[src/rtl/riscv_pkg.sv]
// +--------------------------------------------------------------------+
// | riscv_pkg : shared RV32I datapath constants and control-bit types  |
// | rev 1.0                                                            |
// +--------------------------------------------------------------------+
`default_nettype none

package riscv_pkg;

  localparam int XLEN = 32;

  localparam logic [3:0] ALU_ADD  = 4'd0;
  localparam logic [3:0] ALU_SUB  = 4'd1;
  localparam logic [3:0] ALU_AND  = 4'd2;
  localparam logic [3:0] ALU_OR   = 4'd3;
  localparam logic [3:0] ALU_XOR  = 4'd4;
  localparam logic [3:0] ALU_SLL  = 4'd5;
  localparam logic [3:0] ALU_SRL  = 4'd6;
  localparam logic [3:0] ALU_SRA  = 4'd7;
  localparam logic [3:0] ALU_SLT  = 4'd8;
  localparam logic [3:0] ALU_SLTU = 4'd9;

  typedef struct packed {
    logic       alusrc;
    logic [3:0] aluop;
    logic       memread;
    logic       memwrite;
    logic       regwrite;
    logic       memtoreg;
    logic       branch;
  } ctrl_t;

  localparam ctrl_t CTRL_NOP = '{
    alusrc:   1'b0,
    aluop:    ALU_ADD,
    memread:  1'b0,
    memwrite: 1'b0,
    regwrite: 1'b0,
    memtoreg: 1'b0,
    branch:   1'b0
  };

endpackage

`default_nettype wire

[src/rtl/hazard_detect.sv]
// +--------------------------------------------------------------------+
// | hazard_detect : combinational load-use detector for ID/EX          |
// | rev 1.0                                                            |
// +--------------------------------------------------------------------+
`default_nettype none

module hazard_detect (
  input  logic       ex_valid,
  input  logic       ex_memread,
  input  logic [4:0] ex_rd,
  input  logic       id_valid,
  input  logic [4:0] id_rs1,
  input  logic [4:0] id_rs2,
  input  logic       id_uses_rs1,
  input  logic       id_uses_rs2,
  output logic       lu
);

  logic w_ex_load;
  logic w_match1;
  logic w_match2;

  // x0 is hardwired zero, so a load targeting it never creates a dependence
  assign w_ex_load = ex_valid & ex_memread & (ex_rd != 5'd0);
  assign w_match1  = id_uses_rs1 & (id_rs1 == ex_rd);
  assign w_match2  = id_uses_rs2 & (id_rs2 == ex_rd);
  assign lu        = w_ex_load & id_valid & (w_match1 | w_match2);

endmodule

`default_nettype wire

[src/rtl/id_ex_stage.sv]
// +--------------------------------------------------------------------+
// | id_ex_stage : ID/EX pipeline register, load-use stall, bubble count |
// | rev 1.0                                                            |
// +--------------------------------------------------------------------+
`default_nettype none

module id_ex_stage #(
  parameter int XLEN  = riscv_pkg::XLEN,
  parameter int CNT_W = 16
) (
  input  logic             clk,
  input  logic             rst,
  input  logic             id_valid,
  input  logic [XLEN-1:0]  id_pc,
  input  logic [XLEN-1:0]  id_data1,
  input  logic [XLEN-1:0]  id_data2,
  input  logic [XLEN-1:0]  id_imm,
  input  logic [4:0]       id_rs1,
  input  logic [4:0]       id_rs2,
  input  logic [4:0]       id_rd,
  input  logic             id_uses_rs1,
  input  logic             id_uses_rs2,
  input  logic             id_alusrc,
  input  logic [3:0]       id_aluop,
  input  logic             id_memread,
  input  logic             id_memwrite,
  input  logic             id_regwrite,
  input  logic             id_memtoreg,
  input  logic             id_branch,
  input  logic             flush,
  output logic             ex_valid,
  output logic [XLEN-1:0]  ex_pc,
  output logic [XLEN-1:0]  ex_data1,
  output logic [XLEN-1:0]  ex_data2,
  output logic [XLEN-1:0]  ex_imm,
  output logic [4:0]       ex_rs1,
  output logic [4:0]       ex_rs2,
  output logic [4:0]       ex_rd,
  output logic             ex_alusrc,
  output logic [3:0]       ex_aluop,
  output logic             ex_memread,
  output logic             ex_memwrite,
  output logic             ex_regwrite,
  output logic             ex_memtoreg,
  output logic             ex_branch,
  output logic             stall,
  output logic [CNT_W-1:0] bubble_cnt
);

  import riscv_pkg::*;

  logic             r_valid;
  logic [XLEN-1:0]  r_pc;
  logic [XLEN-1:0]  r_data1;
  logic [XLEN-1:0]  r_data2;
  logic [XLEN-1:0]  r_imm;
  logic [4:0]       r_rs1;
  logic [4:0]       r_rs2;
  logic [4:0]       r_rd;
  ctrl_t            r_ctrl;
  logic [CNT_W-1:0] r_cnt;

  ctrl_t            w_id_ctrl;
  logic             w_lu;
  logic             w_bubble;

  assign w_id_ctrl = '{
    alusrc:   id_alusrc,
    aluop:    id_aluop,
    memread:  id_memread,
    memwrite: id_memwrite,
    regwrite: id_regwrite,
    memtoreg: id_memtoreg,
    branch:   id_branch
  };

  hazard_detect u_hazard_detect (
    .ex_valid    (r_valid),
    .ex_memread  (r_ctrl.memread),
    .ex_rd       (r_rd),
    .id_valid    (id_valid),
    .id_rs1      (id_rs1),
    .id_rs2      (id_rs2),
    .id_uses_rs1 (id_uses_rs1),
    .id_uses_rs2 (id_uses_rs2),
    .lu          (w_lu)
  );

  // A flush already discards the decode instruction, so holding IF/ID is pointless
  assign stall    = w_lu & ~flush;
  assign w_bubble = flush | w_lu;

  always_ff @(posedge clk) begin
    if (rst || w_bubble) begin
      r_valid <= 1'b0;
      r_pc    <= '0;
      r_data1 <= '0;
      r_data2 <= '0;
      r_imm   <= '0;
      r_rs1   <= '0;
      r_rs2   <= '0;
      r_rd    <= '0;
      r_ctrl  <= CTRL_NOP;
    end else begin
      r_valid <= id_valid;
      r_pc    <= id_pc;
      r_data1 <= id_data1;
      r_data2 <= id_data2;
      r_imm   <= id_imm;
      r_rs1   <= id_rs1;
      r_rs2   <= id_rs2;
      r_rd    <= id_rd;
      r_ctrl  <= w_id_ctrl;
    end
  end

  // Saturating count of inserted bubbles; empty-decode cycles are not counted
  always_ff @(posedge clk) begin
    if (rst) begin
      r_cnt <= '0;
    end else if (w_bubble && !(&r_cnt)) begin
      r_cnt <= r_cnt + 1'b1;
    end
  end

  assign ex_valid    = r_valid;
  assign ex_pc       = r_pc;
  assign ex_data1    = r_data1;
  assign ex_data2    = r_data2;
  assign ex_imm      = r_imm;
  assign ex_rs1      = r_rs1;
  assign ex_rs2      = r_rs2;
  assign ex_rd       = r_rd;
  assign ex_alusrc   = r_ctrl.alusrc;
  assign ex_aluop    = r_ctrl.aluop;
  assign ex_memread  = r_ctrl.memread;
  assign ex_memwrite = r_ctrl.memwrite;
  assign ex_regwrite = r_ctrl.regwrite;
  assign ex_memtoreg = r_ctrl.memtoreg;
  assign ex_branch   = r_ctrl.branch;
  assign bubble_cnt  = r_cnt;

endmodule

`default_nettype wire

[config.mk]
export PLATFORM = ihp-sg13g2
export DESIGN_NAME = id_ex_stage
export DESIGN_NICKNAME = d
export VERILOG_FILES = /design/src/rtl/riscv_pkg.sv /design/src/rtl/hazard_detect.sv /design/src/rtl/id_ex_stage.sv
export SDC_FILE = /design/constraint.sdc
export NUM_CORES = 1
export LEC_CHECK = 0
export BUFFER_PORTS_ARGS = -buffer_cell sg13g2_buf_2
export CORE_AREA = 18 18 229 232
export DETAILED_ROUTE_END_ITERATION = 6
export DIE_AREA = 0 0 247 250
export GPL_ROUTABILITY_DRIVEN = 0
export GPL_TIMING_DRIVEN = 0
export HOLD_SLACK_MARGIN = 0.1
export PLACE_DENSITY = 0.5
export SETUP_SLACK_MARGIN = 0.3
export SLEW_MARGIN = 10
export SYNTH_ARGS = -nofsm -noshare
export SYNTH_HDL_FRONTEND = slang
export SYNTH_HIERARCHICAL = 1
export SYNTH_SLANG_ARGS = --single-unit
export TNS_END_PERCENT = 100
[constraint.sdc]
create_clock -name clk -period 2.8 [get_ports clk]
set_input_delay 0.14 -clock clk [delete_from_list [all_inputs] [get_ports clk]]
set_output_delay 0.14 -clock clk [all_outputs]
set_load 0.03 [all_outputs]
# Word level (Yosys, flattened, before mapping)
# Index checks and enable logic that the tools add are counted.
totals:
  reg_bits: 170
  inputBits: 159
  output_inout_bits: 171
  word_cells: 34
classes:
  n_addsub: 1
  eq_ne: 2
  bitwise: 10
  n_reduce_logical: 5
op_table:
  columns: ["operator", "count"]
  rows:
  - ["$add A16 B1 Y16 const B", 1]
  - ["$reduce_and A16 Y1", 1]
  - ["$eq A5 B5 Y1", 2]
  - ["$and A1 B1 Y1", 7]
  - ["$reduce_bool A5 Y1", 1]
  - ["$or A1 B1 Y1", 2]
  - ["$logic_and A1 B1 Y1", 1]
  - ["$logic_not A1 Y1", 1]
  - ["$logic_or A1 B1 Y1", 1]
  - ["$not A1 Y1", 1]

# Logic depth before layout (Yosys ltp)
# Gate-level depths: netlist of the first run.
logic_depth:
  ltp_word: 6
  depth_mapped: 10
  depth_no_buf: 8

# Hierarchy
# Netlist of the first run, hierarchy kept.
by_module_without_submodules:
  columns: ["mod", "n_inst", "cells_per_inst", "area_per_inst_um2", "seq_area_each_um2"]
  rows:
  - ["id_ex_stage", 1, 428, 10705.0, 8328.1]
  - ["hazard_detect", 1, 18, 246.8, 0.0]

# Worst setup path after synthesis of the first run
# Ideal clock, no wire load.
synth_path:
  path_type: "reg2reg"
  start: "register r_rd[2] (netlist: ex_rd[2])"
  end: "register r_cnt[11] (netlist: bubble_cnt[11])"
  setup_ps: 122
  arrival_ps: 1500
  required_ps: 2678
  setup_slack_ps: 1178
  stages_incl_launch_ff: 9
  n_path_buf: 0
  period_less_slack_ps: 1622
  path_cell_list: "dfrbpq_1 xor2_1 nor4_2 nand3_1 a21oi_1 o21ai_1 or4_1 nor4_2 mux2_1"
synth_via:
  elab_chain_cells: 6
  word_cells_on_any_way: 11
  cone_classes: "2 x eq/ne; 7 x bitwise; 2 x reduce/logical"
synth_lines:
  columns: ["element", "line", "source"]
  rows:
  - ["start, declared", "id_ex_stage.sv:59", "logic [4:0] r_rd;"]
  - ["start signal, assigned", "id_ex_stage.sv:112", "r_rd <= id_rd;"]
  - ["$eq A5 B5 Y1, or another cell as far along", "hazard_detect.sv:25", "assign w_match1 = id_uses_rs1 & (id_rs1 == ex_rd);"]
  - ["$and A1 B1 Y1, on equally long branches", "hazard_detect.sv:25, hazard_detect.sv:24, hazard_detect.sv:26", null]
  - ["$or A1 B1 Y1 / $and A1 B1 Y1 (equally long branches)", "hazard_detect.sv:27", "assign lu = w_ex_load & id_valid & (w_match1 | w_match2);"]
  - ["$and A1 B1 Y1 (*)", "hazard_detect.sv:27", null]
  - ["named net w_lu", "id_ex_stage.sv:64", "logic w_lu;"]
  - ["$or A1 B1 Y1 (*)", "id_ex_stage.sv:91", "assign w_bubble = flush | w_lu;"]
  - ["$logic_and A1 B1 Y1 (*)", "id_ex_stage.sv:121", "end else if (w_bubble && !(&r_cnt)) begin"]
  - ["end signal, assigned", "id_ex_stage.sv:122", "r_cnt <= r_cnt + 1'b1;"]
  - ["end, declared", "id_ex_stage.sv:61", "logic [CNT_W-1:0] r_cnt;"]
# Mark *: on every way through the listed nets, which the timed path passes. The rest lies on a longest branch.
# A chain may end at the register's enable or synchronous reset.

# Final worst setup path of the first run
layout_path:
  start: "register r_rd[1] (netlist: ex_rd[1])"
  end: "register r_pc[5] (netlist: ex_pc[5])"
layout_via:
  elab_chain_cells: 6
  word_cells_on_any_way: 11
  cone_classes: "2 x eq/ne; 7 x bitwise; 2 x reduce/logical"
layout_lines:
  columns: ["element", "line", "source"]
  rows:
  - ["$eq A5 B5 Y1, or another cell as far along", "hazard_detect.sv:25", null]
  - ["$and A1 B1 Y1, on equally long branches", "hazard_detect.sv:25, hazard_detect.sv:24, hazard_detect.sv:26", null]
  - ["$or A1 B1 Y1 / $and A1 B1 Y1 (equally long branches)", "hazard_detect.sv:27", null]
  - ["$and A1 B1 Y1 (*)", "hazard_detect.sv:27", null]
  - ["named net w_lu", "id_ex_stage.sv:64", null]
  - ["$or A1 B1 Y1 (*)", "id_ex_stage.sv:91", null]
  - ["$logic_or A1 B1 Y1 (*)", "id_ex_stage.sv:94", "if (rst || w_bubble) begin"]
  - ["end signal, assigned", "id_ex_stage.sv:106", "r_pc <= id_pc;"]
  - ["end, declared", "id_ex_stage.sv:53", "logic [XLEN-1:0] r_pc;"]
# Marks and branches as above.

==> results of run 1 <==
-- layer usage --
| layer | routed length (µm) | up-vias |
|---|---|---|
| Metal4 | 138 | 0 |
| Metal2 | 16900 | 2316 |
| Metal1 | - | 2849 |
| Metal3 | 15000 | 12 |
| Metal5 | 0 | - |
-- report_power, final --
group | switching (mW) | internal, mW | total, mW
clock | 0.816 | 1.70 | 2.52
combinational | 0.224 | 0.257 | 0.482
sequential | 0.0164 | 3.39 | 3.40
-- metrics by stage --
step	total power, mW	utilization	area (µm²)	instances
2_1_floorplan	3.59	-	12200	615
3_3_place_gp	3.76	0.340	15200	944
3_5_place_dp	3.77	0.343	15300	963
4_1_cts	6.48	0.435	19400	1178
5_1_grt	6.63	0.435	19400	1178
6_report	6.41	0.435	19400	1178
-- path summary, 6_finish.rpt --
kind | to | slack, ns | cells after the start
worst min register to register | bubble_cnt[13] | 0.33 | 2
worst max-delay path | ex_pc[5] | 0.63 | 13
worst min-delay path | bubble_cnt[0] | 0.29 | 6
worst max register to register | ex_pc[5] | 0.63 | 13
-- worst max-delay path, cell delays in order, from the launching register on --
cell and delay (ns):
dfrbpq_1 0.22, xor2_1 0.13, nor4_2 0.15, nand3_1 0.13, a21oi_1 0.21, or2_1 0.17, nor2_1 0.04, buf_2 0.10
buf_2 0.16, buf_2 0.12, buf_1 0.19, buf_1 0.14, buf_1 0.16, and2_1 0.11
-- what timing repair did --
| item | CTS | global route |
|---|---|---|
| resized for setup | 0 | 1 |
| hold buffers | 156 | 0 |
| setup endpoints to repair | 0 | 40 |
| hold endpoints to repair | 159 | 0 |
-- state kept, by name, indices dropped and copies added, names as in the netlist, 4 cells and up --
signal	cells
ex_rd	5
ex_imm	32
ex_aluop	4
ex_data2	32
ex_data1	32
bubble_cnt	16
ex_pc	32
ex_rs1	5
ex_rs2	5
-- area by class of cell --
cell class                      instances  area (µm²)
Multi-Input combinational cell        248        2430
Clock inverter                         10        54.4
Clock buffer                           49        1500
Inverter                                7        38.1
Buffer                                 20         149
Tie cell                              170        1230
Fill cell                            2627       25200
Timing Repair Buffer                  504        5670
Sequential cell                       170        8330
-- cells by family (layout without fill, tap and decap cells) --
family / count (synthesis) / count (layout) / share of synthesized area
AOI/OAI and AO/OA: 15 / 15 / 0.0128
xor gates and xnor gates: 10 / 10 / 0.0133
buffers and inverters: 27 / 590 / 0.0171
DFF: 170 / 170 / 0.760
muxes: 6 / 6 / 0.00994
other: 1 / 170 / 0.000663
and+or+nand+nor: 217 / 217 / 0.186
-- Yosys cell counts, types with 2 or more instances --
master / n
a21oi_1: 11
and2_1: 155
and4_1: 2
buf_1: 18
buf_2: 2
dfrbpq_1: 170
inv_1: 7
mux2_1: 6
nand2_1: 4
nand3_1: 7
nand4_1: 4
nor2_1: 16
nor2b_1: 8
nor3_1: 8
nor4_1: 3
nor4_2: 5
o21ai_1: 3
xnor2_1: 2
xor2_1: 8
==> impl_metrics.tcl, run 1 <==
set metrics [dict create \
    fp.dieArea_mm2 0.0618 \
    start_util 0.246 \
    synth-seq-cells 170 \
    ys_dominant_reg_cell "dfrbpq_1" \
    ys_seq_area_frac 0.760 \
    tightest_slew_ns 0.326 \
    dr_total_vias 5177 \
    cts-root-buf "buf_8" \
    holdWs_ns 0.292 \
    cp.required_ns 3.05 \
    slew_violations 0 \
    clock_skew_ns 0.00602 \
    status "finished with violations" \
    period_minus_slack_ns 2.17 \
    synth_top_cell_by_area "dfrbpq_1" \
    period_share 0.775 \
    peakVddDrop_mv 7.41 \
    synth_top_area_share 0.760 \
    most-common-layout-cells "buf_2, dfrbpq_1, tiehi, dlygate4sd3_1, and2_1" \
    numCtsBuffers 49 \
    first_iter_violations 165 \
    p_per_area_mw_per_mm2 330 \
    avgRoutedWirePerCell_um 27.2 \
    core_mm2 0.0446 \
    cts_tree "done" \
    cts_buffer_depth 3 \
    dr.pass1.iters 4 \
    grt-busiest-layer "Metal2" \
    syn_area_mm2 0.0110 \
    layout_commonest_cell "buf_2" \
    synth_area_per_cell_um2 24.6 \
    htree_levels 5 \
    drc 0 \
    min_from "id_uses_rs1" \
    vias_per_cell 4.39 \
    place_ws_ns 0.419 \
    cts_setup_buffers 0 \
    die-width_um 247 \
    grt_max_degree 17 \
    synth_cells 446 \
    arrival_ns 2.42 \
    drv_fanout 1 \
    die_h_um 250 \
    grtUsagemetal3 0.115 \
    grt_util_metal2 0.165 \
    syn2layout_area_growth_pct 77.2 \
    critPathMaxFanout 8 \
    nets 1329 \
    rsz0062_at_grt "false" \
    ant_nets 0 \
    clkSlewWorstSetupHoldPaths_ns 0.03 \
    diodes 0 \
    port_buffers 329 \
    grt_use_total 0.0685 \
    worstSetupPathType "reg -> reg" \
    cts.sinks 170 \
    antenna_found_initial 0 \
    clk_latency_ns 0.37 \
    synth_cell_types 26 \
    drv_cap 0 \
    setup_viol 0 \
    drive_gt1_frac 0.329 \
    finalHoldViolCount 0 \
    metal4_usage 0 \
    rows 56 \
    dp_hpwl_um 24000 \
    max_slew_margin 0.870 \
    reg2reg_from "ex_rd[1]" \
    setup_slack_ns 0.631 \
    synthTopCellsByArea "dfrbpq_1, and2_1, buf_1, nor2_1, xor2_1" \
    ios 330 \
    tns_ns 0 \
    leakage_nw 1740 \
    start_kind "flip-flop" \
    grt_pass1_vias 5797 \
    cp-end-kind "flip-flop" \
    max_freq_ghz 0.461 \
    grt_pass1_wl_um 46400 \
    holdCritPathClass "in -> reg" \
    crit_path_start "ex_rd[1]" \
    taps 0 \
    violations "max-fanout violations" \
    grt_overflow_total 0 \
    wl_um 32100 \
    yosys_warnings 4 \
]
(Power assumes the default switching activity.)
==> inputs of run 2 (changes only) <==
--- a/config.mk
+++ b/config.mk
@@ -12,7 +12,7 @@
 export GPL_ROUTABILITY_DRIVEN = 0
 export GPL_TIMING_DRIVEN = 0
 export HOLD_SLACK_MARGIN = 0.1
-export PLACE_DENSITY = 0.5
+export PLACE_DENSITY = 0.52
 export SETUP_SLACK_MARGIN = 0.3
 export SLEW_MARGIN = 10
 export SYNTH_ARGS = -nofsm -noshare
==> constraint.sdc (replaced) <==
create_clock -name clk -period 1.9 [get_ports clk]
set_input_delay 0.095 -clock clk [delete_from_list [all_inputs] [get_ports clk]]
set_output_delay 0.095 -clock clk [all_outputs]
set_load 0.03 [all_outputs]
==> run 2 against run 1 <==
  * The flow still finishes with violations (max-fanout violations)
  * Sequential power grew 48%
  * Total power increased by 49%
  * Design area up 6.3%
  * Utilization increased by 2.7 points
  * Final cell count increased by 2.7%
  * Global-route usage increased by 0.087 points
  * Flip-flop and latch count unchanged
  * Critical endpoint is now bubble_cnt[9]
==> impl_metrics.tcl, run 2 (synthesis results as in run 1) <==
set metrics [dict create \
    status "finished with violations" \
    violations "max-fanout violations" \
    slew_violations 0 \
    holdPathStages 5 \
    die_h_um 250 \
    clk_latency_ns 0.37 \
    reg2reg_slack_ns 0.24 \
    worstSetupPathType "reg -> reg" \
    slowest_delay_ns 0.28 \
    netSwitchingPower_mw 1.58 \
    grt_pass1_wl_um 47000 \
    period_share 0.874 \
    clock_skew_ns 0.00551 \
    ios 330 \
    holdCritPathClass "in -> reg" \
    fp.dieArea_mm2 0.0618 \
    combPwrFrac 0.086 \
    rows 56 \
    finalPower_mw 9.56 \
    worst_r2r_path_depth 10 \
    finalHoldViolCount 0 \
    wl_um 33200 \
    critPathMaxFanout 4 \
    vias_per_cell 4.36 \
    reg2reg_from "ex_rd[4]" \
    leakage_nw 1700 \
    dp_hpwl_um 24600 \
    numCtsBuffers 49 \
    hold_path_end "bubble_cnt[0]" \
    antenna_found_initial 0 \
    min_from "flush" \
    dr.pass1.iters 4 \
    r2r-end "bubble_cnt[9]" \
    p_sw_frac 0.165 \
    cts_tree "done" \
    placed_area_mm2 0.0153 \
    drv_cap 0 \
    most-common-layout-cells "buf_2, tiehi, dfrbpq_1, and2_1, dlygate4sd3_1" \
    tns_ns 0 \
    cts_buffer_depth 3 \
    drc 0 \
    drive_gt1_frac 0.370 \
    seqPwrFrac 0.525 \
    avgRoutedWirePerCell_um 27.4 \
    clkSlewWorstSetupHoldPaths_ns 0.03 \
    port_buffers 329 \
    period_minus_slack_ns 1.66 \
    p_per_area_mw_per_mm2 463 \
    cp.required_ns 2.15 \
    die-width_um 247 \
    critPathSlowestCell "or4_1" \
    tightest_slew_ns 0.324 \
    ant_nets 0 \
    cts.sinks 170 \
    clock_power_share 0.389 \
    cp-end-kind "flip-flop" \
    grt_pass1_vias 5755 \
    grt_max_degree 17 \
    max_slew_margin 0.871 \
    syn2layout_area_growth_pct 88.4 \
    first_iter_violations 170 \
    peakVddDrop_mv 6.70 \
    max_freq_ghz 0.602 \
    dr_total_vias 5272 \
    setup_viol 0 \
    core_mm2 0.0446 \
    htree_levels 5 \
    rsz0062_at_grt "true" \
    drv_fanout 1 \
    stdcell_area_mm2 0.0206 \
    path_cells "buf_1 > xor2_1 > nor4_2 > nand3_1 > a21oi_2 > o21ai_1 > or4_1 > buf_4 > nor3_2 > mux2_1" \
    start_util 0.246 \
    diodes 0 \
    power.internal_mw 7.98 \
    layout_commonest_cell "buf_2" \
    nets 1360 \
    grt_use_total 0.0694 \
    taps 0 \
    cts-root-buf "buf_8" \
    grt_overflow_total 0 \
    start_kind "flip-flop" \
    arrival_ns 1.91 \
]
## run 2: changes by cell type in the layout (fill, tap and decap cells not counted), moves of 4 or more
cell / delta
buf_1: -9
buf_16: +15
buf_4: +8
nor3_2: +4
nor3_1: -4
dfrbpq_1: -5
buf_8: +16
dfrbpq_2: +5
## run 2: worst max-delay path by stage
stage                endpoint  cells past startpoint  slack [ns]     start
6_report        bubble_cnt[9]                     10        0.24  ex_rd[4]
5_1_grt         bubble_cnt[9]                     10        0.08  ex_rd[4]
4_1_cts         bubble_cnt[9]                      8        0.22  ex_rd[0]
3_5_place_dp     ex_data1[28]                     13       -0.57  ex_rd[0]
3_3_place_gp    bubble_cnt[7]                      8       -0.09  ex_rd[0]
2_1_floorplan  bubble_cnt[11]                      8        0.30  ex_rd[0]
## run 2: power groups by stage
stage	registers (mW)	clock network (mW)	logic (mW)
6_report	5.02	3.72	0.823
2_1_floorplan	5.17	0	0.123
3_5_place_dp	5.05	0	0.504
4_1_cts	5.01	3.83	0.768
3_3_place_gp	5.05	0	0.492
5_1_grt	5.02	3.97	0.879
## run 2: cell type report
class                      instances  area, µm²
fill                            2563      24000
clock buffer                      50       1510
multi-input combinational        248       2520
buffer                            20        475
clock inverter                    10       54.4
timing repair buffer             535       6460
tie                              170       1230
inverter                           7       38.1
sequential                       170       8340
## run 2: what timing repair did
action / CTS / global route
setup buffers: 19 / 13
pin swaps: 15 / 50
endpoints found under the hold margin: 159 / 0
hold buffers: 155 / 0
endpoints found under the setup margin: 170 / 147
resized for setup: 63 / 60
## run 2: layer usage
metal   up-vias  wire (µm)  global-route usage  share of wire
Metal1     2912          -                   -              -
Metal2     2332      17200               0.162           0.52
Metal3       28      15900               0.120           0.48
Metal4        0        121                   0         0.0036
Metal5        -          0                   0              0
## run 2: stage by stage
| step | utilization | worst slack (ns) | cells | hold slack [ns] |
|---|---|---|---|---|
| CTS | 0.450 | 0.224 | 1197 | 0.130 |
| global route | 0.462 | 0.0836 | 1210 | 0.176 |
| global placement | 0.340 | -0.0943 | 944 | 0.245 |
| detailed placement | 0.343 | -0.571 | 963 | 0.246 |
| finish | 0.462 | 0.239 | 1210 | 0.162 |
| floorplan | - | 0.300 | 615 | 0.182 |
## run 2: worst max-delay path, delay by kind of cell, from the launching register on
kind | cells | cell delay [ns]
buffers and inverters | 2 | 0.20
flip-flops | 1 | 0.20
AND/OR/NAND/NOR | 4 | 0.62
multiplexers | 1 | 0.17
AO/OA/AOI/OAI | 2 | 0.26
XOR/XNOR | 1 | 0.11
